This run uses the ASAP7 PDK with modified .lib files. The gates' delay, capacitance and power values were changed, so the results differ from those of the original ASAP7. The other PDK files (.lef, .gds, wire RC) are unchanged.

## src/rtl/alu_writeback.sv

```systemverilog
// alu_writeback: writeback end of the 4-bit signed ALU path.
// Takes ALU results through a valid/ready handshake and commits them to the
// register file with a three-state FSM (IDLE -> LATCH -> COMMIT). While a
// write is in flight, reads of its address return the pending value.
// It also keeps a sticky overflow flag and a wrapping commit counter.
// Optional feature: define WB_SATURATE_EN to saturate overflowed results
// instead of writing the wrapped two's complement value.
module alu_writeback #(
  parameter int DATA_W = 4,
  parameter int NREG   = 4,
  parameter int ADDR_W = 2,
  parameter int CNT_W  = 8
) (
  input  logic              clk,
  input  logic              rst_n,
  input  logic              wr_valid,
  output logic              wr_ready,
  input  logic [ADDR_W-1:0] wr_addr,
  input  logic [DATA_W-1:0] wr_data,
  input  logic              wr_ovf,
  output logic              wr_done,
  input  logic [ADDR_W-1:0] rd_addr1,
  input  logic [ADDR_W-1:0] rd_addr2,
  output logic [DATA_W-1:0] Rd1,
  output logic [DATA_W-1:0] Rd2,
  output logic              ovf_flag,
  input  logic              clr_ovf,
  output logic [CNT_W-1:0]  commit_cnt
);

  typedef enum logic [1:0] {
    IDLE   = 2'd0,
    LATCH  = 2'd1,
    COMMIT = 2'd2
  } state_t;

  state_t state_q, state_d;

  // Pending entry captured at the handshake.
  logic              pend_valid_q;
  logic [ADDR_W-1:0] pend_addr_q;
  logic [DATA_W-1:0] pend_data_q;
  logic              pend_ovf_q;
  // Final write value, registered at the LATCH edge.
  logic [DATA_W-1:0] val_q;
  logic [DATA_W-1:0] wb_val;

  logic              wr_done_q;
  logic              ovf_q;
  logic [CNT_W-1:0]  cnt_q;

  // Register 0 is hardwired to zero, so only 1..NREG-1 get storage.
  logic [DATA_W-1:0] regs_q [1:NREG-1];

  logic accept;
  logic in_flight;

  assign accept    = (state_q == IDLE) && wr_valid;
  assign in_flight = (state_q == LATCH) || (state_q == COMMIT);

  // Final write value from the pending entry (optionally saturated).
  always_comb begin
    wb_val = pend_data_q;
`ifdef WB_SATURATE_EN
    if (pend_ovf_q) begin
      // A set sign bit means a positive result wrapped negative, and the reverse.
      if (pend_data_q[DATA_W-1]) begin
        wb_val = {1'b0, {(DATA_W-1){1'b1}}};
      end else begin
        wb_val = {1'b1, {(DATA_W-1){1'b0}}};
      end
    end
`endif
  end

  // Next-state logic and handshake ready.
  always_comb begin
    state_d  = state_q;
    wr_ready = 1'b0;
    case (state_q)
      IDLE: begin
        wr_ready = 1'b1;
        if (wr_valid) state_d = LATCH;
      end
      LATCH:   state_d = COMMIT;
      COMMIT:  state_d = IDLE;
      default: state_d = IDLE;
    endcase
  end

  // State register.
  always_ff @(posedge clk) begin
    if (!rst_n) state_q <= IDLE;
    else        state_q <= state_d;
  end

  // Pending entry: capture on handshake, finalise in LATCH, retire at COMMIT.
  always_ff @(posedge clk) begin
    if (!rst_n) begin
      pend_valid_q <= 1'b0;
      pend_addr_q  <= '0;
      pend_data_q  <= '0;
      pend_ovf_q   <= 1'b0;
      val_q        <= '0;
    end else begin
      if (accept) begin
        pend_valid_q <= 1'b1;
        pend_addr_q  <= wr_addr;
        pend_data_q  <= wr_data;
        pend_ovf_q   <= wr_ovf;
      end else if (state_q == COMMIT) begin
        pend_valid_q <= 1'b0;
      end
      if (state_q == LATCH) val_q <= wb_val;
    end
  end

  // Register file storage: one writable register per nonzero address.
  genvar gi;
  generate
    for (gi = 1; gi < NREG; gi++) begin : g_reg
      // Commit the final value when the pending address selects this register.
      always_ff @(posedge clk) begin
        if (!rst_n) begin
          regs_q[gi] <= '0;
        end else if (state_q == COMMIT && pend_addr_q == ADDR_W'(gi)) begin
          regs_q[gi] <= val_q;
        end
      end
    end
  endgenerate

  // Status: done pulse, sticky overflow (set beats clear), commit counter.
  always_ff @(posedge clk) begin
    if (!rst_n) begin
      wr_done_q <= 1'b0;
      ovf_q     <= 1'b0;
      cnt_q     <= '0;
    end else begin
      wr_done_q <= (state_q == COMMIT);
      if (state_q == COMMIT) cnt_q <= cnt_q + 1'b1;
      if (state_q == COMMIT && pend_ovf_q) ovf_q <= 1'b1;
      else if (clr_ovf)                    ovf_q <= 1'b0;
    end
  end

  // Two read ports sharing the same lookup and bypass logic.
  logic [ADDR_W-1:0] rd_addr_a [2];
  logic [DATA_W-1:0] rd_data_a [2];

  assign rd_addr_a[0] = rd_addr1;
  assign rd_addr_a[1] = rd_addr2;

  generate
    for (gi = 0; gi < 2; gi++) begin : g_rd
      // Address 0 reads zero; an in-flight write to the same address bypasses the array.
      always_comb begin
        rd_data_a[gi] = '0;
        if (rd_addr_a[gi] != '0) begin
          if (in_flight && pend_valid_q && rd_addr_a[gi] == pend_addr_q) begin
            rd_data_a[gi] = (state_q == COMMIT) ? val_q : wb_val;
          end else begin
            rd_data_a[gi] = regs_q[rd_addr_a[gi]];
          end
        end
      end
    end
  endgenerate

  assign Rd1        = rd_data_a[0];
  assign Rd2        = rd_data_a[1];
  assign wr_done    = wr_done_q;
  assign ovf_flag   = ovf_q;
  assign commit_cnt = cnt_q;

endmodule
```

## config.mk

```make
export PLATFORM = asap7
export DESIGN_NAME = alu_writeback
export DESIGN_NICKNAME = d
export VERILOG_FILES = /design/src/rtl/alu_writeback.sv
export SDC_FILE = /design/constraint.sdc
export NUM_CORES = 1
export LEC_CHECK = 0
export BC_NLDM_LIB_FILES = /design/modified/asap7sc7p5t_AO_RVT_FF_nldm_211120.lib /design/modified/asap7sc7p5t_INVBUF_RVT_FF_nldm_220122.lib /design/modified/asap7sc7p5t_OA_RVT_FF_nldm_211120.lib /design/modified/asap7sc7p5t_SIMPLE_RVT_FF_nldm_211120.lib /design/modified/asap7sc7p5t_SEQ_RVT_FF_nldm_220123.lib
export BUFFER_PORTS_ARGS = -buffer_cell BUFx2_ASAP7_75t_R
export CAP_MARGIN = 20
export CORE_ASPECT_RATIO = 1.2
export CORE_UTILIZATION = 40
export CORNER = BC
export DETAILED_ROUTE_END_ITERATION = 10
export PLACE_DENSITY = 0.65
export SLEW_MARGIN = 5
export SYNTH_ARGS = -nofsm -noshare
export SYNTH_HDL_FRONTEND = slang
export SYNTH_SLANG_ARGS = --single-unit
```

## constraint.sdc

```tcl
# times in ps, capacitances in fF
create_clock -name clk -period 260 [get_ports clk]
set_input_delay 26 -clock clk [delete_from_list [all_inputs] [get_ports clk]]
set_output_delay 26 -clock clk [all_outputs]
set_load 1 [all_outputs]
```

## asap7_excerpts/config.mk

```make
# From asap7/config.mk (excerpt)
# The design's config.mk overrides what is set with ?=.
export DONT_USE_CELLS          = *x1p*_ASAP7* *xp*_ASAP7*
export DONT_USE_CELLS          += SDF* ICG*
export IO_PLACER_H             ?= M4
export IO_PLACER_V             ?= M5
export MIN_ROUTING_LAYER       ?= M2
export MIN_CLK_ROUTING_LAYER   ?= M4
export MAX_ROUTING_LAYER       ?= M7
```

## asap7_excerpts/tech.lef

```lef
# From asap7/lef/asap7_tech_1x_201209.lef (excerpt)
LAYER M2
  TYPE ROUTING ;
  DIRECTION HORIZONTAL ;
  WIDTH 0.018 ;
  PITCH 0.045 0.036 ;
END M2
LAYER M3
  TYPE ROUTING ;
  DIRECTION VERTICAL ;
  PITCH 0.036 ;
  WIDTH 0.018 ;
END M3
LAYER M4
  TYPE ROUTING ;
  DIRECTION HORIZONTAL ;
  PITCH 0.048 ;
  WIDTH 0.024 ;
END M4
LAYER M5
  TYPE ROUTING ;
  DIRECTION VERTICAL ;
  PITCH 0.048 ;
  WIDTH 0.024 ;
END M5
LAYER M6
  TYPE ROUTING ;
  DIRECTION HORIZONTAL ;
  PITCH 0.064 ;
  WIDTH 0.032 ;
END M6
LAYER M7
  TYPE ROUTING ;
  DIRECTION VERTICAL ;
  PITCH 0.064 ;
  WIDTH 0.032 ;
  TYPE ROUTING ;
  DIRECTION VERTICAL ;
END M7
# From asap7/lef/asap7sc7p5t_28_R_1x_220121a.lef (excerpt)
SITE asap7sc7p5t
  CLASS CORE ;
  SIZE 0.054 BY 0.270 ;
END asap7sc7p5t
```

## asap7_excerpts/setRC.tcl

```tcl
# From asap7/setRC.tcl (excerpt)
# Resistance in kohm and capacitance in fF, per um of wire. Final timing uses extracted values instead.
set_layer_rc -layer M2 -resistance 4.62311E-02 -capacitance 1.84542E-01
set_layer_rc -layer M3 -resistance 3.63251E-02 -capacitance 1.53955E-01
set_layer_rc -layer M4 -resistance 2.03083E-02 -capacitance 1.89434E-01
set_layer_rc -layer M5 -resistance 1.93005E-02 -capacitance 1.71593E-01
set_layer_rc -layer M6 -resistance 1.18619E-02 -capacitance 1.76146E-01
set_layer_rc -layer M7 -resistance 1.25311E-02 -capacitance 1.47030E-01
set_wire_rc -signal -resistance 3.23151E-02 -capacitance 1.73323E-01
set_wire_rc -clock -resistance 5.13971E-02 -capacitance 1.44549E-01
```

## asap7_excerpts/modified/cells.lib

```liberty
/* modified .lib (not the original values) */
/* Excerpt of the modified library that the flow read. Cells: for some kinds of gate, the type with
   the most total area after synthesis (run 1). Some cells of the worst setup path after layout (run
   1) are included. Delay tables are given for some arcs of that path, cut to the rows and columns
   near its slews and loads. Where several tables fit an arc's edges, the slowest sets its delay;
   tables that set no delay on this path are left out. The other tables are samples, cut to their
   first index points. Units and nominal conditions, the same in each file, are given once.
   Everything else is left out. */
/* /design/modified/asap7sc7p5t_AO_RVT_FF_nldm_211120.lib (modified) */
library (asap7sc7p5t_AO_RVT_FF_nldm_211120) {
  delay_model : table_lookup;
  capacitive_load_unit (1,ff);
  leakage_power_unit : "1pW";
  time_unit : "1ps";
  voltage_unit : "1V";
  input_threshold_pct_fall : 50;
  input_threshold_pct_rise : 50;
  nom_voltage : 0.77;
  output_threshold_pct_fall : 50;
  output_threshold_pct_rise : 50;
  slew_lower_threshold_pct_fall : 10;
  slew_lower_threshold_pct_rise : 10;
  slew_upper_threshold_pct_fall : 90;
  slew_upper_threshold_pct_rise : 90;
  lu_table_template (delay_template_7x7_x1) {
    variable_1 : input_net_transition;
    variable_2 : total_output_net_capacitance;
  }
  power_lut_template (power_template_7x7_x1) {
    variable_1 : input_transition_time;
    variable_2 : total_output_net_capacitance;
  }
  cell (AO21x1_ASAP7_75t_R) {
    area : 0.08748;
    leakage_power () {
      value : 149.267;
    }
    pin (Y) {
      direction : output;
      function : "(A1 * A2) + (B)";
      internal_power () {
        related_pin : "B";
        when : "(!A1 * !A2)";
        rise_power (power_template_7x7_x1) {
          index_1 ("5, 10");
          index_2 ("0.72, 1.44");
          values ( \
            "0.103387, 0.108251", \
            "0.0984231, 0.102425" \
          );
        }
      }
    }
    pin (A1) {
      direction : input;
      capacitance : 0.620008;
    }
    pin (A2) {
      direction : input;
      capacitance : 0.634173;
    }
    pin (B) {
      direction : input;
      capacitance : 0.634463;
    }
  }
  cell (AO221x1_ASAP7_75t_R) {
    area : 0.1458;
    pin (Y) {
      direction : output;
      function : "(A1 * A2) + (B1 * B2) + (C)";
      timing () {
        related_pin : "C";
        timing_sense : positive_unate;
        timing_type : combinational;
        when : "(A1 * !A2 * !B1 * !B2)";
        cell_rise (delay_template_7x7_x1) {
          index_1 ("20, 40, 80");
          index_2 ("0.72, 1.44");
          values ( \
            "23.0836, 25.9632", \
            "28.2064, 31.1705", \
            "34.9486, 38.0671" \
          );
        }
      }
    }
    pin (A1) {
      direction : input;
      capacitance : 0.524398;
    }
    pin (A2) {
      direction : input;
      capacitance : 0.490212;
    }
    pin (B1) {
      direction : input;
      capacitance : 0.570435;
    }
    pin (B2) {
      direction : input;
      capacitance : 0.537586;
    }
    pin (C) {
      direction : input;
      capacitance : 0.534412;
    }
  }
}
/* /design/modified/asap7sc7p5t_INVBUF_RVT_FF_nldm_220122.lib (modified) */
library (asap7sc7p5t_INVBUF_RVT_FF_nldm_211120) {
  lu_table_template (delay_template_7x7_x1) {
    variable_1 : input_net_transition;
    variable_2 : total_output_net_capacitance;
  }
  power_lut_template (power_template_7x7_x1) {
    variable_1 : input_transition_time;
    variable_2 : total_output_net_capacitance;
  }
  cell (BUFx2_ASAP7_75t_R) {
    area : 0.0729;
    leakage_power () {
      value : 142.645;
    }
    pin (Y) {
      direction : output;
      function : "A";
      internal_power () {
        related_pin : "A";
        rise_power (power_template_7x7_x1) {
          index_1 ("5, 10");
          index_2 ("1.44, 2.88, 5.76");
          values ( \
            "0.272621, 0.285063, 0.298267", \
            "0.264461, 0.275294, 0.287865" \
          );
        }
      }
    }
    pin (A) {
      direction : input;
      capacitance : 0.392389;
    }
  }
  cell (BUFx3_ASAP7_75t_R) {
    area : 0.08748;
    pin (Y) {
      direction : output;
      function : "A";
      timing () {
        related_pin : "A";
        timing_sense : positive_unate;
        timing_type : combinational;
        cell_rise (delay_template_7x7_x1) {
          index_1 ("5, 10, 20");
          index_2 ("1.44, 2.88");
          values ( \
            "15.4268, 17.65", \
            "17.46, 19.6542", \
            "21.0479, 23.2684" \
          );
        }
      }
    }
    pin (A) {
      direction : input;
      capacitance : 0.471589;
    }
  }
  cell (INVx1_ASAP7_75t_R) {
    area : 0.04374;
    leakage_power () {
      value : 63.6016;
    }
    pin (Y) {
      direction : output;
      function : "!A";
      timing () {
        related_pin : "A";
        timing_sense : negative_unate;
        timing_type : combinational;
        cell_rise (delay_template_7x7_x1) {
          index_1 ("5, 10");
          index_2 ("0.72, 1.44");
          values ( \
            "10.2961, 14.2111", \
            "13.2261, 17.5448" \
          );
        }
      }
    }
    pin (A) {
      direction : input;
      capacitance : 0.64953;
    }
  }
}
/* /design/modified/asap7sc7p5t_OA_RVT_FF_nldm_211120.lib (modified) */
library (asap7sc7p5t_OA_RVT_FF_nldm_211120) {
  lu_table_template (delay_template_7x7_x1) {
    variable_1 : input_net_transition;
    variable_2 : total_output_net_capacitance;
  }
  cell (OA211x2_ASAP7_75t_R) {
    area : 0.11664;
    leakage_power () {
      value : 195.569;
    }
    pin (Y) {
      direction : output;
      function : "(A1 * B * C) + (A2 * B * C)";
      timing () {
        related_pin : "A1";
        timing_sense : positive_unate;
        timing_type : combinational;
        cell_rise (delay_template_7x7_x1) {
          index_1 ("5, 10");
          index_2 ("1.44, 2.88, 5.76");
          values ( \
            "21.6821, 24.9127, 30.2485", \
            "23.2721, 26.3956, 31.757" \
          );
        }
      }
    }
    pin (A1) {
      direction : input;
      capacitance : 0.432933;
    }
    pin (A2) {
      direction : input;
      capacitance : 0.456335;
    }
    pin (B) {
      direction : input;
      capacitance : 0.349614;
    }
    pin (C) {
      direction : input;
      capacitance : 0.357809;
    }
  }
}
/* /design/modified/asap7sc7p5t_SIMPLE_RVT_FF_nldm_211120.lib (modified) */
library (asap7sc7p5t_SIMPLE_RVT_FF_nldm_250407) {
  lu_table_template (delay_template_7x7) {
    variable_1 : input_net_transition;
    variable_2 : total_output_net_capacitance;
  }
  cell (AND3x1_ASAP7_75t_R) {
    area : 0.08748;
    cell_leakage_power : 128.32;
    leakage_power () {
      value : 128.32;
    }
    pin (Y) {
      direction : output;
      function : "(A * B * C)";
    }
    pin (A) {
      direction : input;
      capacitance : 0.56839;
    }
    pin (B) {
      direction : input;
      capacitance : 0.532829;
    }
    pin (C) {
      direction : input;
      capacitance : 0.561513;
    }
  }
  cell (AND3x2_ASAP7_75t_R) {
    area : 0.10206;
    pin (Y) {
      direction : output;
      function : "(A * B * C)";
      timing () {
        related_pin : "C";
        timing_sense : positive_unate;
        timing_type : combinational;
        cell_rise (delay_template_7x7) {
          index_1 ("10, 20");
          index_2 ("1.44, 2.88");
          values ( \
            "33.6281, 38.1949", \
            "35.6212, 40.1903" \
          );
        }
      }
    }
    pin (A) {
      direction : input;
      capacitance : 0.56909;
    }
    pin (B) {
      direction : input;
      capacitance : 0.532731;
    }
    pin (C) {
      direction : input;
      capacitance : 0.561601;
    }
  }
  cell (NAND2x1_ASAP7_75t_R) {
    area : 0.08748;
    cell_leakage_power : 113.916;
    leakage_power () {
      value : 113.916;
    }
    pin (Y) {
      direction : output;
      function : "(!A) + (!B)";
      timing () {
        related_pin : "A";
        timing_sense : negative_unate;
        timing_type : combinational;
        cell_rise (delay_template_7x7) {
          index_1 ("5, 10");
          index_2 ("0.72, 1.44");
          values ( \
            "9.61613, 12.0989", \
            "11.6485, 14.1462" \
          );
        }
      }
    }
    pin (A) {
      direction : input;
      capacitance : 1.04661;
    }
    pin (B) {
      direction : input;
      capacitance : 1.04813;
    }
  }
  cell (NOR2x1_ASAP7_75t_R) {
    area : 0.08748;
    cell_leakage_power : 85.3236;
    leakage_power () {
      value : 85.3236;
    }
    pin (Y) {
      direction : output;
      function : "(!A * !B)";
      timing () {
        related_pin : "A";
        timing_sense : negative_unate;
        timing_type : combinational;
        cell_rise (delay_template_7x7) {
          index_1 ("5, 10, 20");
          index_2 ("0.72, 1.44");
          values ( \
            "11.6009, 14.8308", \
            "13.6847, 17.0176", \
            "16.3692, 20.343" \
          );
        }
      }
    }
    pin (A) {
      direction : input;
      capacitance : 0.958707;
    }
    pin (B) {
      direction : input;
      capacitance : 0.971687;
    }
  }
  cell (OR3x1_ASAP7_75t_R) {
    area : 0.08748;
    cell_leakage_power : 200.946;
    leakage_power () {
      value : 200.946;
    }
    pin (Y) {
      direction : output;
      function : "(A) + (B) + (C)";
      timing () {
        related_pin : "A";
        timing_sense : positive_unate;
        timing_type : combinational;
        cell_rise (delay_template_7x7) {
          index_1 ("5, 10");
          index_2 ("0.72, 1.44");
          values ( \
            "10.5847, 12.7901", \
            "12.0757, 14.2839" \
          );
        }
      }
    }
    pin (A) {
      direction : input;
      capacitance : 0.594862;
    }
    pin (B) {
      direction : input;
      capacitance : 0.558;
    }
    pin (C) {
      direction : input;
      capacitance : 0.588104;
    }
  }
  cell (XNOR2x2_ASAP7_75t_R) {
    area : 0.16038;
    cell_leakage_power : 345.778;
    leakage_power () {
      value : 345.778;
    }
    pin (Y) {
      direction : output;
      function : "(A * B) + (!A * !B)";
    }
    pin (A) {
      direction : input;
      capacitance : 0.746746;
    }
    pin (B) {
      direction : input;
      capacitance : 0.699895;
    }
  }
  cell (XOR2x1_ASAP7_75t_R) {
    area : 0.17496;
    pin (Y) {
      direction : output;
      function : "(A * !B) + (!A * B)";
      timing () {
        related_pin : "B";
        timing_sense : positive_unate;
        timing_type : combinational;
        when : "!A";
        cell_rise (delay_template_7x7) {
          index_1 ("20, 40, 80");
          index_2 ("1.44, 2.88, 5.76");
          values ( \
            "21.6971, 26.0795, 34.5838", \
            "25.062, 29.4142, 37.8386", \
            "29.2132, 33.631, 42.179" \
          );
        }
      }
    }
    pin (A) {
      direction : input;
      capacitance : 1.17331;
    }
    pin (B) {
      direction : input;
      capacitance : 1.17087;
    }
  }
}
/* /design/modified/asap7sc7p5t_SEQ_RVT_FF_nldm_220123.lib (modified) */
library (asap7sc7p5t_SEQ_RVT_FF_nldm_220123) {
  lu_table_template (delay_template_7x7) {
    variable_1 : input_net_transition;
    variable_2 : total_output_net_capacitance;
  }
  power_lut_template (passive_power_template_7x1) {
    variable_1 : input_transition_time;
  }
  cell (DFFHQNx1_ASAP7_75t_R) {
    area : 0.2916;
    leakage_power () {
      value : 308.931;
    }
    pin (QN) {
      direction : output;
      function : "IQN";
    }
    pin (CLK) {
      direction : input;
      capacitance : 0.433268;
      internal_power () {
        when : "(!D * !QN)";
        fall_power (passive_power_template_7x1) {
          index_1 ("5, 10");
          values ( \
            "0.919722, 0.912298" \
          );
        }
      }
    }
    pin (D) {
      direction : input;
      capacitance : 0.51572;
    }
    ff (IQN,IQNN) {
      clocked_on : "CLK";
      next_state : "!D";
    }
  }
  cell (DFFHQNx2_ASAP7_75t_R) {
    area : 0.30618;
    pin (QN) {
      direction : output;
      function : "IQN";
      timing () {
        related_pin : "CLK";
        timing_sense : non_unate;
        timing_type : rising_edge;
        cell_rise (delay_template_7x7) {
          index_1 ("10, 20, 40");
          index_2 ("2.88, 5.76");
          values ( \
            "57.3329, 65.2234", \
            "60.6446, 68.5034", \
            "65.4607, 73.3187" \
          );
        }
      }
    }
    pin (CLK) {
      direction : input;
      capacitance : 0.433226;
    }
    pin (D) {
      direction : input;
      capacitance : 0.515889;
    }
    ff (IQN,IQNN) {
      clocked_on : "CLK";
      next_state : "!D";
    }
  }
}
```

The following results are with the modified .lib, not the original.
== Word-level counts from Yosys, hierarchy flattened ==
Memories as Yosys holds them, arrays and structs flattened.
Cells that the tools add are included.
Word-level totals
  flip-flop bits (word level): 24
  bits in writable memories: 12
  input port bits: 15
  output and inout port bits: 19
  word-level logic and storage cells: 61
  memories: 1
Memory list
  regs_q: depth 3, bits a word 4, read ports 2, clocked after Yosys merged registers in 0, write ports 3, RTL line 53  | logic [DATA_W-1:0] regs_q [1:NREG-1];
Cells by class
  $add $sub $neg: 1
  eq/ne operators: 8
  multiplexer cells: 25
  bitwise operators: 3
  reductions and logical operators: 14
Operators by type and width (number)
  $mux 4: 8
  $mux 1: 15
  $add 8x1->8 const B: 1
  $logic_and 1x1->1: 8
  $reduce_bool 2->1: 4
  $eq 2x2->1 const B: 3
  $eq 2x1->1 const B: 2
  $eq 2x2->1: 2
  $pmux 2 s2: 1
  $or 1x1->1: 3
  $logic_not 2->1: 1
  $mux 2: 1
  $ne 2x2->1 const B: 1
  $logic_or 1x1->1: 1

== Depth between registers and ports, before layout ==
Gate-level depths: netlist (run 1).
  word-level depth: 6
  mapped depth: 7
  depth with buffers taken out: 4

== Worst setup path after synthesis (run 1) ==
OpenSTA, ideal clock, no wires.
  kind: register to output
  from: register state_q[1]
  to: output port Rd1[0]
  arrival time: 190.6 ps
  data required time: 234.0 ps
  setup slack: 43.4 ps
  cell stages (with the launch flop): 6
  path buffers: 1
  cells stage by stage: DFFHQNx1 INVx2 BUFx2 AO21x1 AO21x1 AND3x2
Between the ends
  longest elaborated chain between the ends: 6
  elaborated cells on any way between the ends: 8
  classes of those cells: eq/ne (2); mux (3); reduce/logical (3)
Ends and longest elaborated chain
  start, declared: RTL line 37  | state_t state_q, state_d;
  start signal, assigned: RTL line 94  | else state_q <= state_d;
  $eq 2x1->1 or $eq 2x2->1 (tied branches): RTL line 59, 161
  $logic_or 1x1->1: RTL line 59  | assign in_flight = (state_q == LATCH) || (state_q == COMMIT);
  $logic_and 1x1->1 (2 in series): RTL line 160  | if (in_flight && pend_valid_q && rd_addr_a[gi] == pend_addr_q) begin
  $mux 4 *: RTL line 160
  $mux 4 *: RTL line 159  | if (rd_addr_a[gi] != '0) begin
  end, declared: RTL line 24  | output logic [DATA_W-1:0] Rd1,
Mark *: on every way between the ends. The rest lies on a longest branch, timed or not.

== Worst setup path in the final report (run 1) ==
  from: register state_q[1]
  to: output port Rd1[2]
The elaborated chain is that of the path after synthesis.

== Cells and area after synthesis (run 1), for the excerpt's cell types ==
Instances and area
  DFFHQNx1: number 36, total area 10.498 µm²
  AO21x1: number 33, total area 2.887 µm²
  BUFx2: number 24, total area 1.750 µm²
  OA211x2: number 15, total area 1.750 µm²
  INVx1: number 29, total area 1.268 µm²
  OR3x1: number 14, total area 1.225 µm²
  AO221x1: number 8, total area 1.166 µm²
  AND3x1: number 13, total area 1.137 µm²
  XNOR2x2: number 7, total area 1.123 µm²
  NOR2x1: number 10, total area 0.875 µm²
  XOR2x1: number 5, total area 0.875 µm²
  AND3x2: number 8, total area 0.816 µm²
  BUFx3: number 6, total area 0.525 µm²
  NAND2x1: number 6, total area 0.525 µm²
  types not in the excerpt (15): number 42, total area 4.709 µm²
  total: number 256, total area 31.128 µm²

== Cell delays on the worst setup path of the routed design (run 1) ==
Extracted parasitics: loads include the wires, and delays are computed at the effective capacitance, not at the whole load.
Start of the path
  kind: register to output
  launch clock arrival: 46.7 ps
Arcs
  DFFHQNx2: timing arc CLK to QN, transitions rise to rise, input wire delay 0.0 ps, input transition 28.6 ps, fanout 5, output load 4.45 fF, cell delay 66.9 ps
  XOR2x1: timing arc B to Y, transitions rise to rise, input wire delay 0.3 ps, input transition 33.0 ps, fanout 2, output load 1.84 fF, cell delay 25.0 ps
  AND4x1: timing arc D to Y, transitions rise to rise, input wire delay 0.3 ps, input transition 23.3 ps, fanout 4, output load 2.74 fF, cell delay 47.7 ps
  AO221x1: timing arc C to Y, transitions rise to rise, input wire delay 0.3 ps, input transition 35.5 ps, fanout 1, output load 0.67 fF, cell delay 26.8 ps
  AND3x2: timing arc C to Y, transitions rise to rise, input wire delay 0.1 ps, input transition 12.5 ps, fanout 1, output load 0.60 fF, cell delay 31.5 ps
  BUFx3: timing arc A to Y, transitions rise to rise, input wire delay 0.0 ps, input transition 12.0 ps, fanout 1, output load 1.20 fF, cell delay 17.8 ps
End of the path
  arrival time: 263.4 ps
  data required time: 234.0 ps
  setup slack: -29.4 ps

The following results are with the modified .lib, not the original.
==> results of run 1 <==
==> final timing paths <==
path	from	cells after the start	slack, ps	end
worst min-delay path	wr_valid	2	10	state_q[0]
worst min register to register	val_q[2]	1	40	regs_q[3][2]
worst max-delay path	state_q[1]	5	-29	Rd1[2]
worst max register to register	state_q[1]	4	27	commit_cnt[7]
==> timing repair <==
item / in CTS / in global routing
pin swaps: 6 / 5
gates cloned: 0 / 0
setup buffers: 0 / 1
resized for setup: 8 / 4
hold buffers: 8 / 0
endpoints found under the setup margin: 8 / 8
hold endpoints to repair: 8 / 0
==> logic make-up after synthesis <==
| kind of cell | after synthesis | share of synthesized area, % |
|---|---|---|
| AOI/OAI and AO/OA | 66 | 23.1 |
| xor gates and xnor gates | 12 | 6.42 |
| buffers and inverters | 66 | 13.4 |
| DFF | 36 | 33.7 |
| and+or+nand+nor | 76 | 23.3 |
==> power by group through the flow <==
stage	Clock (W)	Sequential, W	Combinational, W
4_1_cts	0.0000967	0.000279	0.0000747
3_3_place_gp	0	0.000289	0.0000712
6_report	0.0000945	0.000280	0.0000754
5_1_grt	0.000103	0.000281	0.0000788
3_5_place_dp	0	0.000290	0.0000711
2_1_floorplan	0	0.000287	0.0000671
==> layer usage <==
| layer | up-vias | global-route usage [%] | part of all wire (%) |
|---|---|---|---|
| M7 | - | 0 | 0 |
| M2 | 1156 | 13.0 | 39 |
| M4 | 19 | 1.87 | 7.6 |
| M6 | 0 | 0 | 0 |
| M1 | 915 | - | - |
| M5 | 0 | 2.29 | 3.8 |
| M3 | 99 | 12.9 | 49 |
==> sequential cells by signal (all words and copies together) (netlist names) <==
register      cells
wr_done           1
val_q             4
ovf_flag          1
pend_ovf_q        1
pend_addr_q       2
pend_valid_q      1
state_q           2
commit_cnt        8
regs_q           12
pend_data_q       4
==> worst max-delay path, cell delays in order (launching register included) <==
cell and delay [ps]:
DFFHQNx2 67, XOR2x1 25, AND4x1 48, AO221x1 27
AND3x2 31, BUFx3 18
==> metrics by stage <==
step / worst slack, ps / setup TNS, ps / hold WS (ps) / instances
CTS: -33.7 / -260 / 8.21 / 352
detailed placement: 22.4 / 0 / 42.3 / 337
global placement: 21.5 / 0 / 41.5 / 337
floorplan: 43.4 / 0 / 37.3 / 256
finish: -29.4 / -229 / 9.98 / 353
global route: -36.7 / -289 / 8.08 / 353
==> cell usage in the layout (no fill, tap or decap) <==
master | Yosys | routed
AND2x2 | 8 | 8
AND3x1 | 13 | 13
AND3x2 | 8 | 8
AND4x1 | 3 | 3
AND5x1 | 1 | 1
AND5x2 | 1 | 1
AO21x1 | 33 | 33
AO221x1 | 8 | 8
AO31x2 | 2 | 2
BUFx2 | 24 | 38
BUFx3 | 6 | 18
BUFx6f | 2 | 1
DFFHQNx1 | 36 | 33
DFFHQNx2 | 0 | 3
INVx1 | 29 | 28
INVx2 | 2 | 4
INVx3 | 3 | 3
INVx4 | 0 | 1
NAND2x1 | 6 | 6
NAND2x2 | 1 | 1
NOR2x1 | 10 | 10
OA211x2 | 15 | 15
OA21x2 | 2 | 2
OAI21x1 | 5 | 5
OAI22x1 | 1 | 1
OR2x2 | 3 | 3
OR3x1 | 14 | 14
OR4x1 | 5 | 5
OR5x1 | 3 | 3
XNOR2x2 | 7 | 7
XOR2x1 | 5 | 5
==> area by class of cell <==
type / instances / area share (%)
Clock buffer: 5 / 1.03
Sequential cell: 36 / 29.9
Multi-Input combinational cell: 154 / 46.6
Inverter: 34 / 4.58
Tap cell: 70 / 5.78
Timing Repair Buffer: 52 / 11.7
Clock inverter: 2 / 0.413
==> summary.txt, run 1 <==
Clock network
  – TritonCTS clock tree: built
  – Clock sinks: 36
  – Clock-pin slew on the worst setup and hold paths: 29 ps
  – Clock latency on the worst-skew pair: 47 ps
  – H-Tree Depth: 2
  – CTS Buf Count: 5
  – CTS root buf: BUFx2
  – Max Root-Sink Buffers: 2

Logic synthesis
  – Net Count, Synth: 271
  – Cells after Synth: 256
  – Yosys warns: 2
  – #FFs+latches synth: 36
  – Yosys top cell area share: 33.7%
  – Synth cell count leaders: DFFHQNx1 (36), AO21x1 (33), INVx1 (29)
  – Area contributors post-synth: DFFHQNx1 (34%), AO21x1 (9.3%), BUFx2 (5.6%)
  – Dominant synthesized flop cell: DFFHQNx1
  – Synth async-reset ratio: 0%
  – Dominant cell type by area after synthesis: DFFHQNx1
  – Seq/Total Area, Yosys: 33.7%
  – Top-count cell post-synth: DFFHQNx1
  – Avg Inst Size Synth: 0.122 um^2
  – Mapped Area: 31.1 um^2
  – Post-synth cell types: 29

GRT
  – Total GRT Usage: 6.17%
  – Global-route wire length before repair: 923 um
  – Largest net degree at the start of global routing: 20
  – Grt ovf: 0
  – Number of global-route vias before repair: 2,015

Critical path
  – Critical path fanouts, max: 5
  – Critical Path AT: 263 ps
  – CP Data Required Time: 234 ps
  – Critical Path End Type: output pin
  – Crit Path Class: flop to output pin
  – Startpoint types: flop

Finish
  – P&R area growth vs syn: 13.4%
  – Seq. cell area: 10.5 um^2
  – Fin util: 46.7%
  – Nets: 298
  – Fill count: 391
  – Fraction of layout cells with a size suffix above 1: 40.6%
  – Ant diodes: 0
  – Final Cell Area: 35.3 um^2
  – Multi-input logic area: 16.5 um^2

Detailed routing
  – Residual DRC: 0
  – M2 WL: 228 um
  – M3 WL post-DR: 285 um
  – Vias per inst: 6.20
  – WL per Instance: 1.65 um
  – Via Count: 2,189
  – M4 wire len: 44 um
  – Post-Route WL: 581 um
  – Initial DRC Count: 49
  – Post-route ant nets: 0
  – 1st-pass router iterations: 3

Placed design
  – Post-DP HPWL: 455 um
  – Port buffer count: 33
  – Cell Area, Placed: 33.9 um^2
  – Gpl congestion: 0.563

Power and ir drop
  – Switching Fraction: 22.5%
  – Clock power frac: 21.0%
  – Pleak: 44.8 nW
  – Comb power frac: 16.8%
  – Maximum VDD drop: 3280 uV
  – Power density over cell area: 12,700 nW/um^2
  – Internal power: 0.000349 W
  – Seq pwr share: 62.2%
  – Net Sw Power: 0.000101 W
  – Tot Pwr: 0.000450 W

STA
  – Fin crit share: 111%
  – Worst-margin pin slew: 71.9 ps
  – Fmax: 3460 MHz
  – Clock skew: 3.37 ps
  – Setup violators final: 8
  – Slew Viols, Final: 0
  – Max-slew headroom: 77.5%
  – Unrepaired setup endpoints after global routing: true
  – Setup ws final: -29.4 ps
  – Hold Violations, Final: 0
  – Fin crit period: 289 ps

Floorplan
  – Die ar.: 117 um^2
  – Die Wd: 10.1 um
  – Core area: 75.5 um^2
  – Row cnt: 35
  – I/O pins: 34
  – Die Ht: 11.7 um
  – Initial Utilization: 41.2%

Status
  – Failing checks: negative setup slack
  – Status: complete, but fails checks

Run
  – Max-cap violations: 0

Hold path
  – Worst Hold Class: primary input to flop
No activity file was read; power rests on OpenSTA's default activity.
==> run 2, diff against run 1 <==
--- a/config.mk
+++ b/config.mk
@@ -9,10 +9,10 @@
 export BUFFER_PORTS_ARGS = -buffer_cell BUFx2_ASAP7_75t_R
 export CAP_MARGIN = 20
 export CORE_ASPECT_RATIO = 1.2
-export CORE_UTILIZATION = 40
+export CORE_UTILIZATION = 44
 export CORNER = BC
 export DETAILED_ROUTE_END_ITERATION = 10
-export PLACE_DENSITY = 0.65
+export PLACE_DENSITY = 0.69
 export SLEW_MARGIN = 5
 export SYNTH_ARGS = -nofsm -noshare
 export SYNTH_HDL_FRONTEND = slang
The following results are with the modified .lib, not the original.
==> summary.txt, run 2 (synthesis results as in run 1) <==
Clock network
  – Clock-pin slew on the worst setup and hold paths: 29 ps (about the same)
  – Setup bufs post-CTS: 0 (unchanged)
  – Max Root-Sink Buffers: 2 (unchanged)
  – H-Tree Depth: 2 (unchanged)
  – Clock latency on the worst-skew pair: 47 ps (about the same)
  – TritonCTS clock tree: built (unchanged)
  – Clock sinks: 36 (unchanged)
  – CTS Buf Count: 5 (unchanged)
  – CTS root buf: BUFx2 (unchanged)

Finish
  – Commonest non-fill, non-tap cells in the layout: BUFx2 (38), DFFHQNx1 (34), AO21x1 (33), INVx1 (28), BUFx3 (16) (was BUFx2 (38), AO21x1 (33), DFFHQNx1 (33), INVx1 (28), BUFx3 (18))
  – Fin util: 51.9% (was 46.7%)
  – Nets: 296 (was 298)
  – Fraction of layout cells with a size suffix above 1: 40.1% (was 40.6%)
  – Largest register FFs: 12 (unchanged)
  – Most common cell after layout, fill and taps aside: BUFx2 (unchanged)
  – Register with the most flip-flops: regs_q (unchanged)
  – Ant diodes: 0 (unchanged)
  – P&R area growth vs syn: 13.0% (was 13.4%)

GRT
  – Total GRT Usage: 6.78% (was 6.17%)
  – Number of global-route vias before repair: 2,079 (was 2,015)
  – Global-route wire length before repair: 936 um (was 923 um)
  – Grt ovf: 0 (unchanged)
  – Largest net degree at the start of global routing: 22 (was 20)

Floorplan
  – Initial Utilization: 45.9% (was 41.2%)
  – Die ar.: 109 um^2 (was 117 um^2)
  – Row cnt: 33 (was 35)
  – I/O pins: 34 (unchanged)
  – Die Ht: 11.2 um (was 11.7 um)
  – Core area: 67.8 um^2 (was 75.5 um^2)
  – Die Wd: 9.68 um (was 10.1 um)

STA
  – Max-slew headroom: 78.2% (was 77.5%)
  – Hold Violations, Final: 0 (unchanged)
  – Worst-margin pin slew: 69.9 ps (was 71.9 ps)
  – Setup ws final: -30.0 ps (was -29.4 ps)
  – Slew Viols, Final: 0 (unchanged)
  – Setup violators final: 8 (unchanged)
  – Fin crit share: 112% (was 111%)
  – Fmax: 3450 MHz (was 3460 MHz)
  – WHS: 10.9 ps (was 9.98 ps)
  – Clock skew: 3.23 ps (was 3.37 ps)
  – Unrepaired setup endpoints after global routing: true (unchanged)
  – Fin crit period: 290 ps (was 289 ps)

Power and ir drop
  – Maximum VDD drop: 2820 uV (was 3280 uV)
  – Tot Pwr: 0.000464 W (was 0.000450 W)
  – Power density over cell area: 13,200 nW/um^2 (was 12,700 nW/um^2)
  – Pleak: 44.8 nW (about the same)

Detailed routing
  – Post-route ant nets: 0 (unchanged)
  – WL per Instance: 1.65 um (about the same)
  – Initial DRC Count: 34 (was 49)
  – Vias per inst: 6.35 (was 6.20)
  – Top sig layer: M5 (unchanged)
  – 1st-pass router iterations: 4 (was 3)
  – M2 WL: 213 um (was 228 um)
  – Residual DRC: 0 (unchanged)
  – Post-Route WL: 574 um (was 581 um)
  – M4 wire len: 59 um (was 44 um)
  – M3 WL post-DR: 283 um (was 285 um)
  – Via Count: 2,210 (was 2,189)

Critical path
  – Critical Path End Type: output pin (unchanged)
  – Startpoint types: flop (unchanged)
  – Critical Path AT: 264 ps (was 263 ps)
  – CP Data Required Time: 234 ps (about the same)
  – Critical path fanouts, max: 4 (was 5)
  – Crit Path Class: flop to output pin (unchanged)

Placed design
  – Post-DP HPWL: 449 um (was 455 um)
  – Port buffer count: 33 (unchanged)
  – Gpl congestion: 0.612 (was 0.563)

Status
  – Status: complete, but fails checks (unchanged)
  – Failing checks: negative setup slack (unchanged)

Run
  – Max-cap violations: 0 (unchanged)

Hold path
  – Worst Hold Class: primary input to flop (unchanged)
## run 2: path summary, 6_finish.rpt
check,slack (ps),to,startpoint,cells past startpoint
min,11,state_q[0],wr_valid,2
max reg2reg,28,commit_cnt[7],state_q[1],4
min reg2reg,40,regs_q[3][2],val_q[2],1
max,-30,Rd2[0],state_q[1],5
## run 2: routing by layer
metal / up-vias / GRT usage (%)
M7: - / 0
M6: 0 / 0
M5: 0 / 1.88
M4: 21 / 2.41
M3: 132 / 13.7
M2: 1145 / 15.0
M1: 912 / -
## run 2: what timing repair did
action                                  4_1_cts  5_1_grt
resized for setup                            10        3
endpoints found under the setup margin        8        9
cloned                                        0        0
endpoints found under the hold margin         7        1
hold buffers                                  7        1
pin swaps                                     7        1
## run 2: worst max-delay path, stage by stage (launching register included)
cell and delay, ps:
DFFHQNx1 65, XOR2x1 27, AND4x1 48, AO221x1 27, AND3x2 31, BUFx3 18
## run 2: power by group
part,switching (W),internal (W)
clock,0.0000599,0.0000494
combinational,0.0000351,0.0000399
sequential,0.00000582,0.000274
## run 2: final cells by class
cell class | instances | area (um^2)
clock buffer | 6 | 0.510
clock inverter | 2 | 0.117
fill | 363 | 32.7
inverter | 34 | 1.63
multi-input combinational | 154 | 16.5
sequential | 36 | 10.5
tap | 66 | 1.92
timing repair buffer | 50 | 3.95
## run 2: through the flow
step / instance area [um^2] / setup slack [ps] / TNS (ps) / instances
floorplan: 31.1 / 43.4 / 0 / 256
global placement: 33.7 / 26.2 / 0 / 332
detailed placement: 33.7 / 24.9 / 0 / 332
CTS: 35.0 / -28.4 / -225 / 347
global route: 35.2 / -37.5 / -288 / 348
finish: 35.2 / -30.0 / -236 / 348
==> run 3, diff against run 2 <==
--- a/config.mk
+++ b/config.mk
@@ -12,7 +12,8 @@
 export CORE_UTILIZATION = 44
 export CORNER = BC
 export DETAILED_ROUTE_END_ITERATION = 10
-export PLACE_DENSITY = 0.69
+export PLACE_DENSITY = 0.65
+export REMOVE_ABC_BUFFERS = 1
 export SLEW_MARGIN = 5
 export SYNTH_ARGS = -nofsm -noshare
 export SYNTH_HDL_FRONTEND = slang
The following results are with the modified .lib, not the original.
==> summary.txt, run 3 (synthesis results as in run 1) <==
Status
  – Status: complete, but fails checks (unchanged)
  – Failing checks: negative setup slack (unchanged)

Critical path
  – Max stage delay on crit path: 63 ps (was 65 ps)
  – Startpoint types: flop (unchanged)
  – CP Data Required Time: 234 ps (about the same)
  – Crit Path Class: flop to output pin (unchanged)
  – Critical Path End Type: output pin (unchanged)
  – Crit. Startpoint: state_q[1] (unchanged)
  – Crit-path cells: XOR2x1 -> AND4x1 -> AO221x1 -> AND3x2 -> BUFx3 (unchanged)
  – CP endpoint: Rd1[0] (was Rd2[0])
  – Reg-to-reg slack, setup: 31 ps (was 28 ps)
  – Reg2reg end: pend_ovf_q (was commit_cnt[7])
  – Critical R2R Launch: state_q[1] (unchanged)
  – CP max stage cell: DFFHQNx1 (unchanged)
  – Critical Path AT: 266 ps (was 264 ps)
  – Worst reg2reg path depth: 7 (was 4)
  – Buf/Inv on CP: 1 (unchanged)
  – Critical path fanouts, max: 4 (unchanged)
  – Top delay family on crit path: simple AND/OR/NAND/NOR gates (unchanged)
  – WP depth: 5 (unchanged)

Finish
  – Fraction of layout cells with a size suffix above 1: 42.1% (was 40.1%)
  – Register with the most flip-flops: regs_q (unchanged)
  – Largest register FFs: 12 (unchanged)
  – Most common cell after layout, fill and taps aside: BUFx2 (unchanged)
  – Commonest non-fill, non-tap cells in the layout: BUFx2 (38), DFFHQNx1 (34), AO21x1 (33), INVx1 (28), BUFx3 (24) (was BUFx2 (38), DFFHQNx1 (34), AO21x1 (33), INVx1 (28), BUFx3 (16))
  – Fin util: 53.4% (was 51.9%)
  – Fill count: 341 (was 363)
  – Nets: 304 (was 296)
  – Ant diodes: 0 (unchanged)
  – Final Cell Area: 36.2 um^2 (was 35.2 um^2)
  – Non-Filler Instances: 356 (was 348)
  – P&R area growth vs syn: 16.3% (was 13.0%)

Floorplan
  – Die Wd: 9.68 um (unchanged)
  – Die Ht: 11.2 um (unchanged)
  – Die ar.: 109 um^2 (unchanged)
  – Core area: 67.8 um^2 (unchanged)
  – Row cnt: 33 (unchanged)
  – I/O pins: 34 (unchanged)
  – Initial Utilization: 45.9% (unchanged)

Power and ir drop
  – Pleak: 46.6 nW (was 44.8 nW)
  – Clock power frac: 31.6% (was 23.6%)
  – Net Sw Power: 0.000104 W (was 0.000101 W)
  – Internal power: 0.000424 W (was 0.000363 W)
  – Switching Fraction: 19.7% (was 21.7%)
  – Maximum VDD drop: 4040 uV (was 2820 uV)
  – Comb power frac: 15.5% (was 16.2%)
  – Seq pwr share: 52.9% (was 60.3%)
  – Power density over cell area: 14,600 nW/um^2 (was 13,200 nW/um^2)

Hold path
  – Worst Hold Class: primary input to flop (unchanged)

Clock network
  – H-Tree Depth: 2 (unchanged)
  – CTS Buf Count: 5 (unchanged)
  – Clock-pin slew on the worst setup and hold paths: 30 ps (was 29 ps)
  – Clock sinks: 36 (unchanged)
  – TritonCTS clock tree: built (unchanged)
  – CTS root buf: BUFx2 (unchanged)
  – Max Root-Sink Buffers: 2 (unchanged)
  – Clock latency on the worst-skew pair: 48 ps (was 47 ps)

STA
  – Fmax: 3430 MHz (was 3450 MHz)
  – Setup ws final: -31.9 ps (was -30.0 ps)
  – Fin crit period: 292 ps (was 290 ps)
  – WHS: 11.5 ps (was 10.9 ps)
  – Clock skew: 3.93 ps (was 3.23 ps)
  – Slew Viols, Final: 0 (unchanged)
  – Max-slew headroom: 78.6% (was 78.2%)
  – Setup violators final: 8 (unchanged)
  – Worst-margin pin slew: 68.6 ps (was 69.9 ps)
  – Hold Violations, Final: 0 (unchanged)
  – Fin crit share: 112% (about the same)
  – Unrepaired setup endpoints after global routing: true (unchanged)

Detailed routing
  – Via Count: 2,255 (was 2,210)
  – Post-Route WL: 598 um (was 574 um)
  – Residual DRC: 0 (unchanged)
  – Vias per inst: 6.33 (was 6.35)
  – Initial DRC Count: 38 (was 34)
  – Post-route ant nets: 0 (unchanged)
  – WL per Instance: 1.68 um (was 1.65 um)
  – 1st-pass router iterations: 4 (unchanged)

Placed design
  – Post-DP HPWL: 457 um (was 449 um)
  – Gpl congestion: 0.549 (was 0.612)
  – Cell Area, Placed: 33.7 um^2 (about the same)
  – Port buffer count: 33 (unchanged)
  – Dpl cells: 332 (unchanged)

GRT
  – Total GRT Usage: 7.00% (was 6.78%)
  – Largest net degree at the start of global routing: 20 (was 22)
  – Global-route wire length before repair: 953 um (was 936 um)
  – Grt ovf: 0 (unchanged)
  – Number of global-route vias before repair: 2,150 (was 2,079)

Run
  – Max-cap violations: 0 (unchanged)
-- run 3: cell types whose count changed in the layout (fill, tap and decap cells not counted), sizes merged --
cell | previous run | this run
INV | 36 | 34
BUF | 56 | 66
-- run 3: layer usage --
layer  vias to the layer above  wire [um]  global-route usage (%)
M1                         926          -                       -
M2                        1205        229                    14.3
M3                         106        307                    15.2
M4                          18         43                    2.45
M5                           0         17                    1.92
M6                           0          0                       0
M7                           -          0                       0
-- run 3: final cells by class --
cell class,count,area [um^2],share of cell area [%]
inverters,34,1.63,4.51
flip-flops and latches,36,10.5,29.1
multi-input cells,154,16.5,45.7
repair buffers,58,4.62,12.8
clock buffers,8,0.977,2.70
well taps,66,1.92,5.31
-- run 3: worst reg2reg max path, delay by kind of cell (launching register included) --
| family | cells | stage delay (ps) |
|---|---|---|
| buffers and inverters | 3 | 77 |
| AOI/OAI and AO/OA | 1 | 29 |
| DFF | 1 | 62 |
| and+or+nand+nor | 3 | 61 |
-- run 3: worst min path at each step --
stage | cells past startpoint | to | slack (ps) | startpoint
3_5_place_dp | 1 | regs_q[3][2] | 42 | val_q[2]
2_1_floorplan | 1 | commit_cnt[1] | 27 | rst_n
5_1_grt | 2 | state_q[0] | 10 | wr_valid
4_1_cts | 3 | ovf_flag | 0.08 | clr_ovf
3_3_place_gp | 1 | regs_q[3][2] | 42 | val_q[2]
6_report | 2 | state_q[0] | 11 | wr_valid
-- run 3: stage by stage --
stage	setup WS (ps)	TNS (ps)	total power, W
detailed placement	19.6	0	0.000360
global route	-39.3	-302	0.000538
global placement	19.9	0	0.000360
floorplan	-6.58	-30.6	0.000335
finish	-31.9	-240	0.000528
CTS	-29.7	-232	0.000522
-- run 3: timing repair --
action / CTS / global route
setup buffers: 2 / 6
endpoints found under the setup margin: 8 / 9
hold buffers: 7 / 1
endpoints found under the hold margin: 7 / 1
gates resized for setup: 13 / 2
pin swaps: 7 / 1
-- run 3: power groups by stage --
stage | sequential [W] | clock, W | combinational, W
finish | 0.000279 | 0.000167 | 0.0000817
global route | 0.000280 | 0.000172 | 0.0000852
CTS | 0.000280 | 0.000167 | 0.0000756
detailed placement | 0.000289 | 0 | 0.0000707
global placement | 0.000289 | 0 | 0.0000707
floorplan | 0.000291 | 0 | 0.0000432
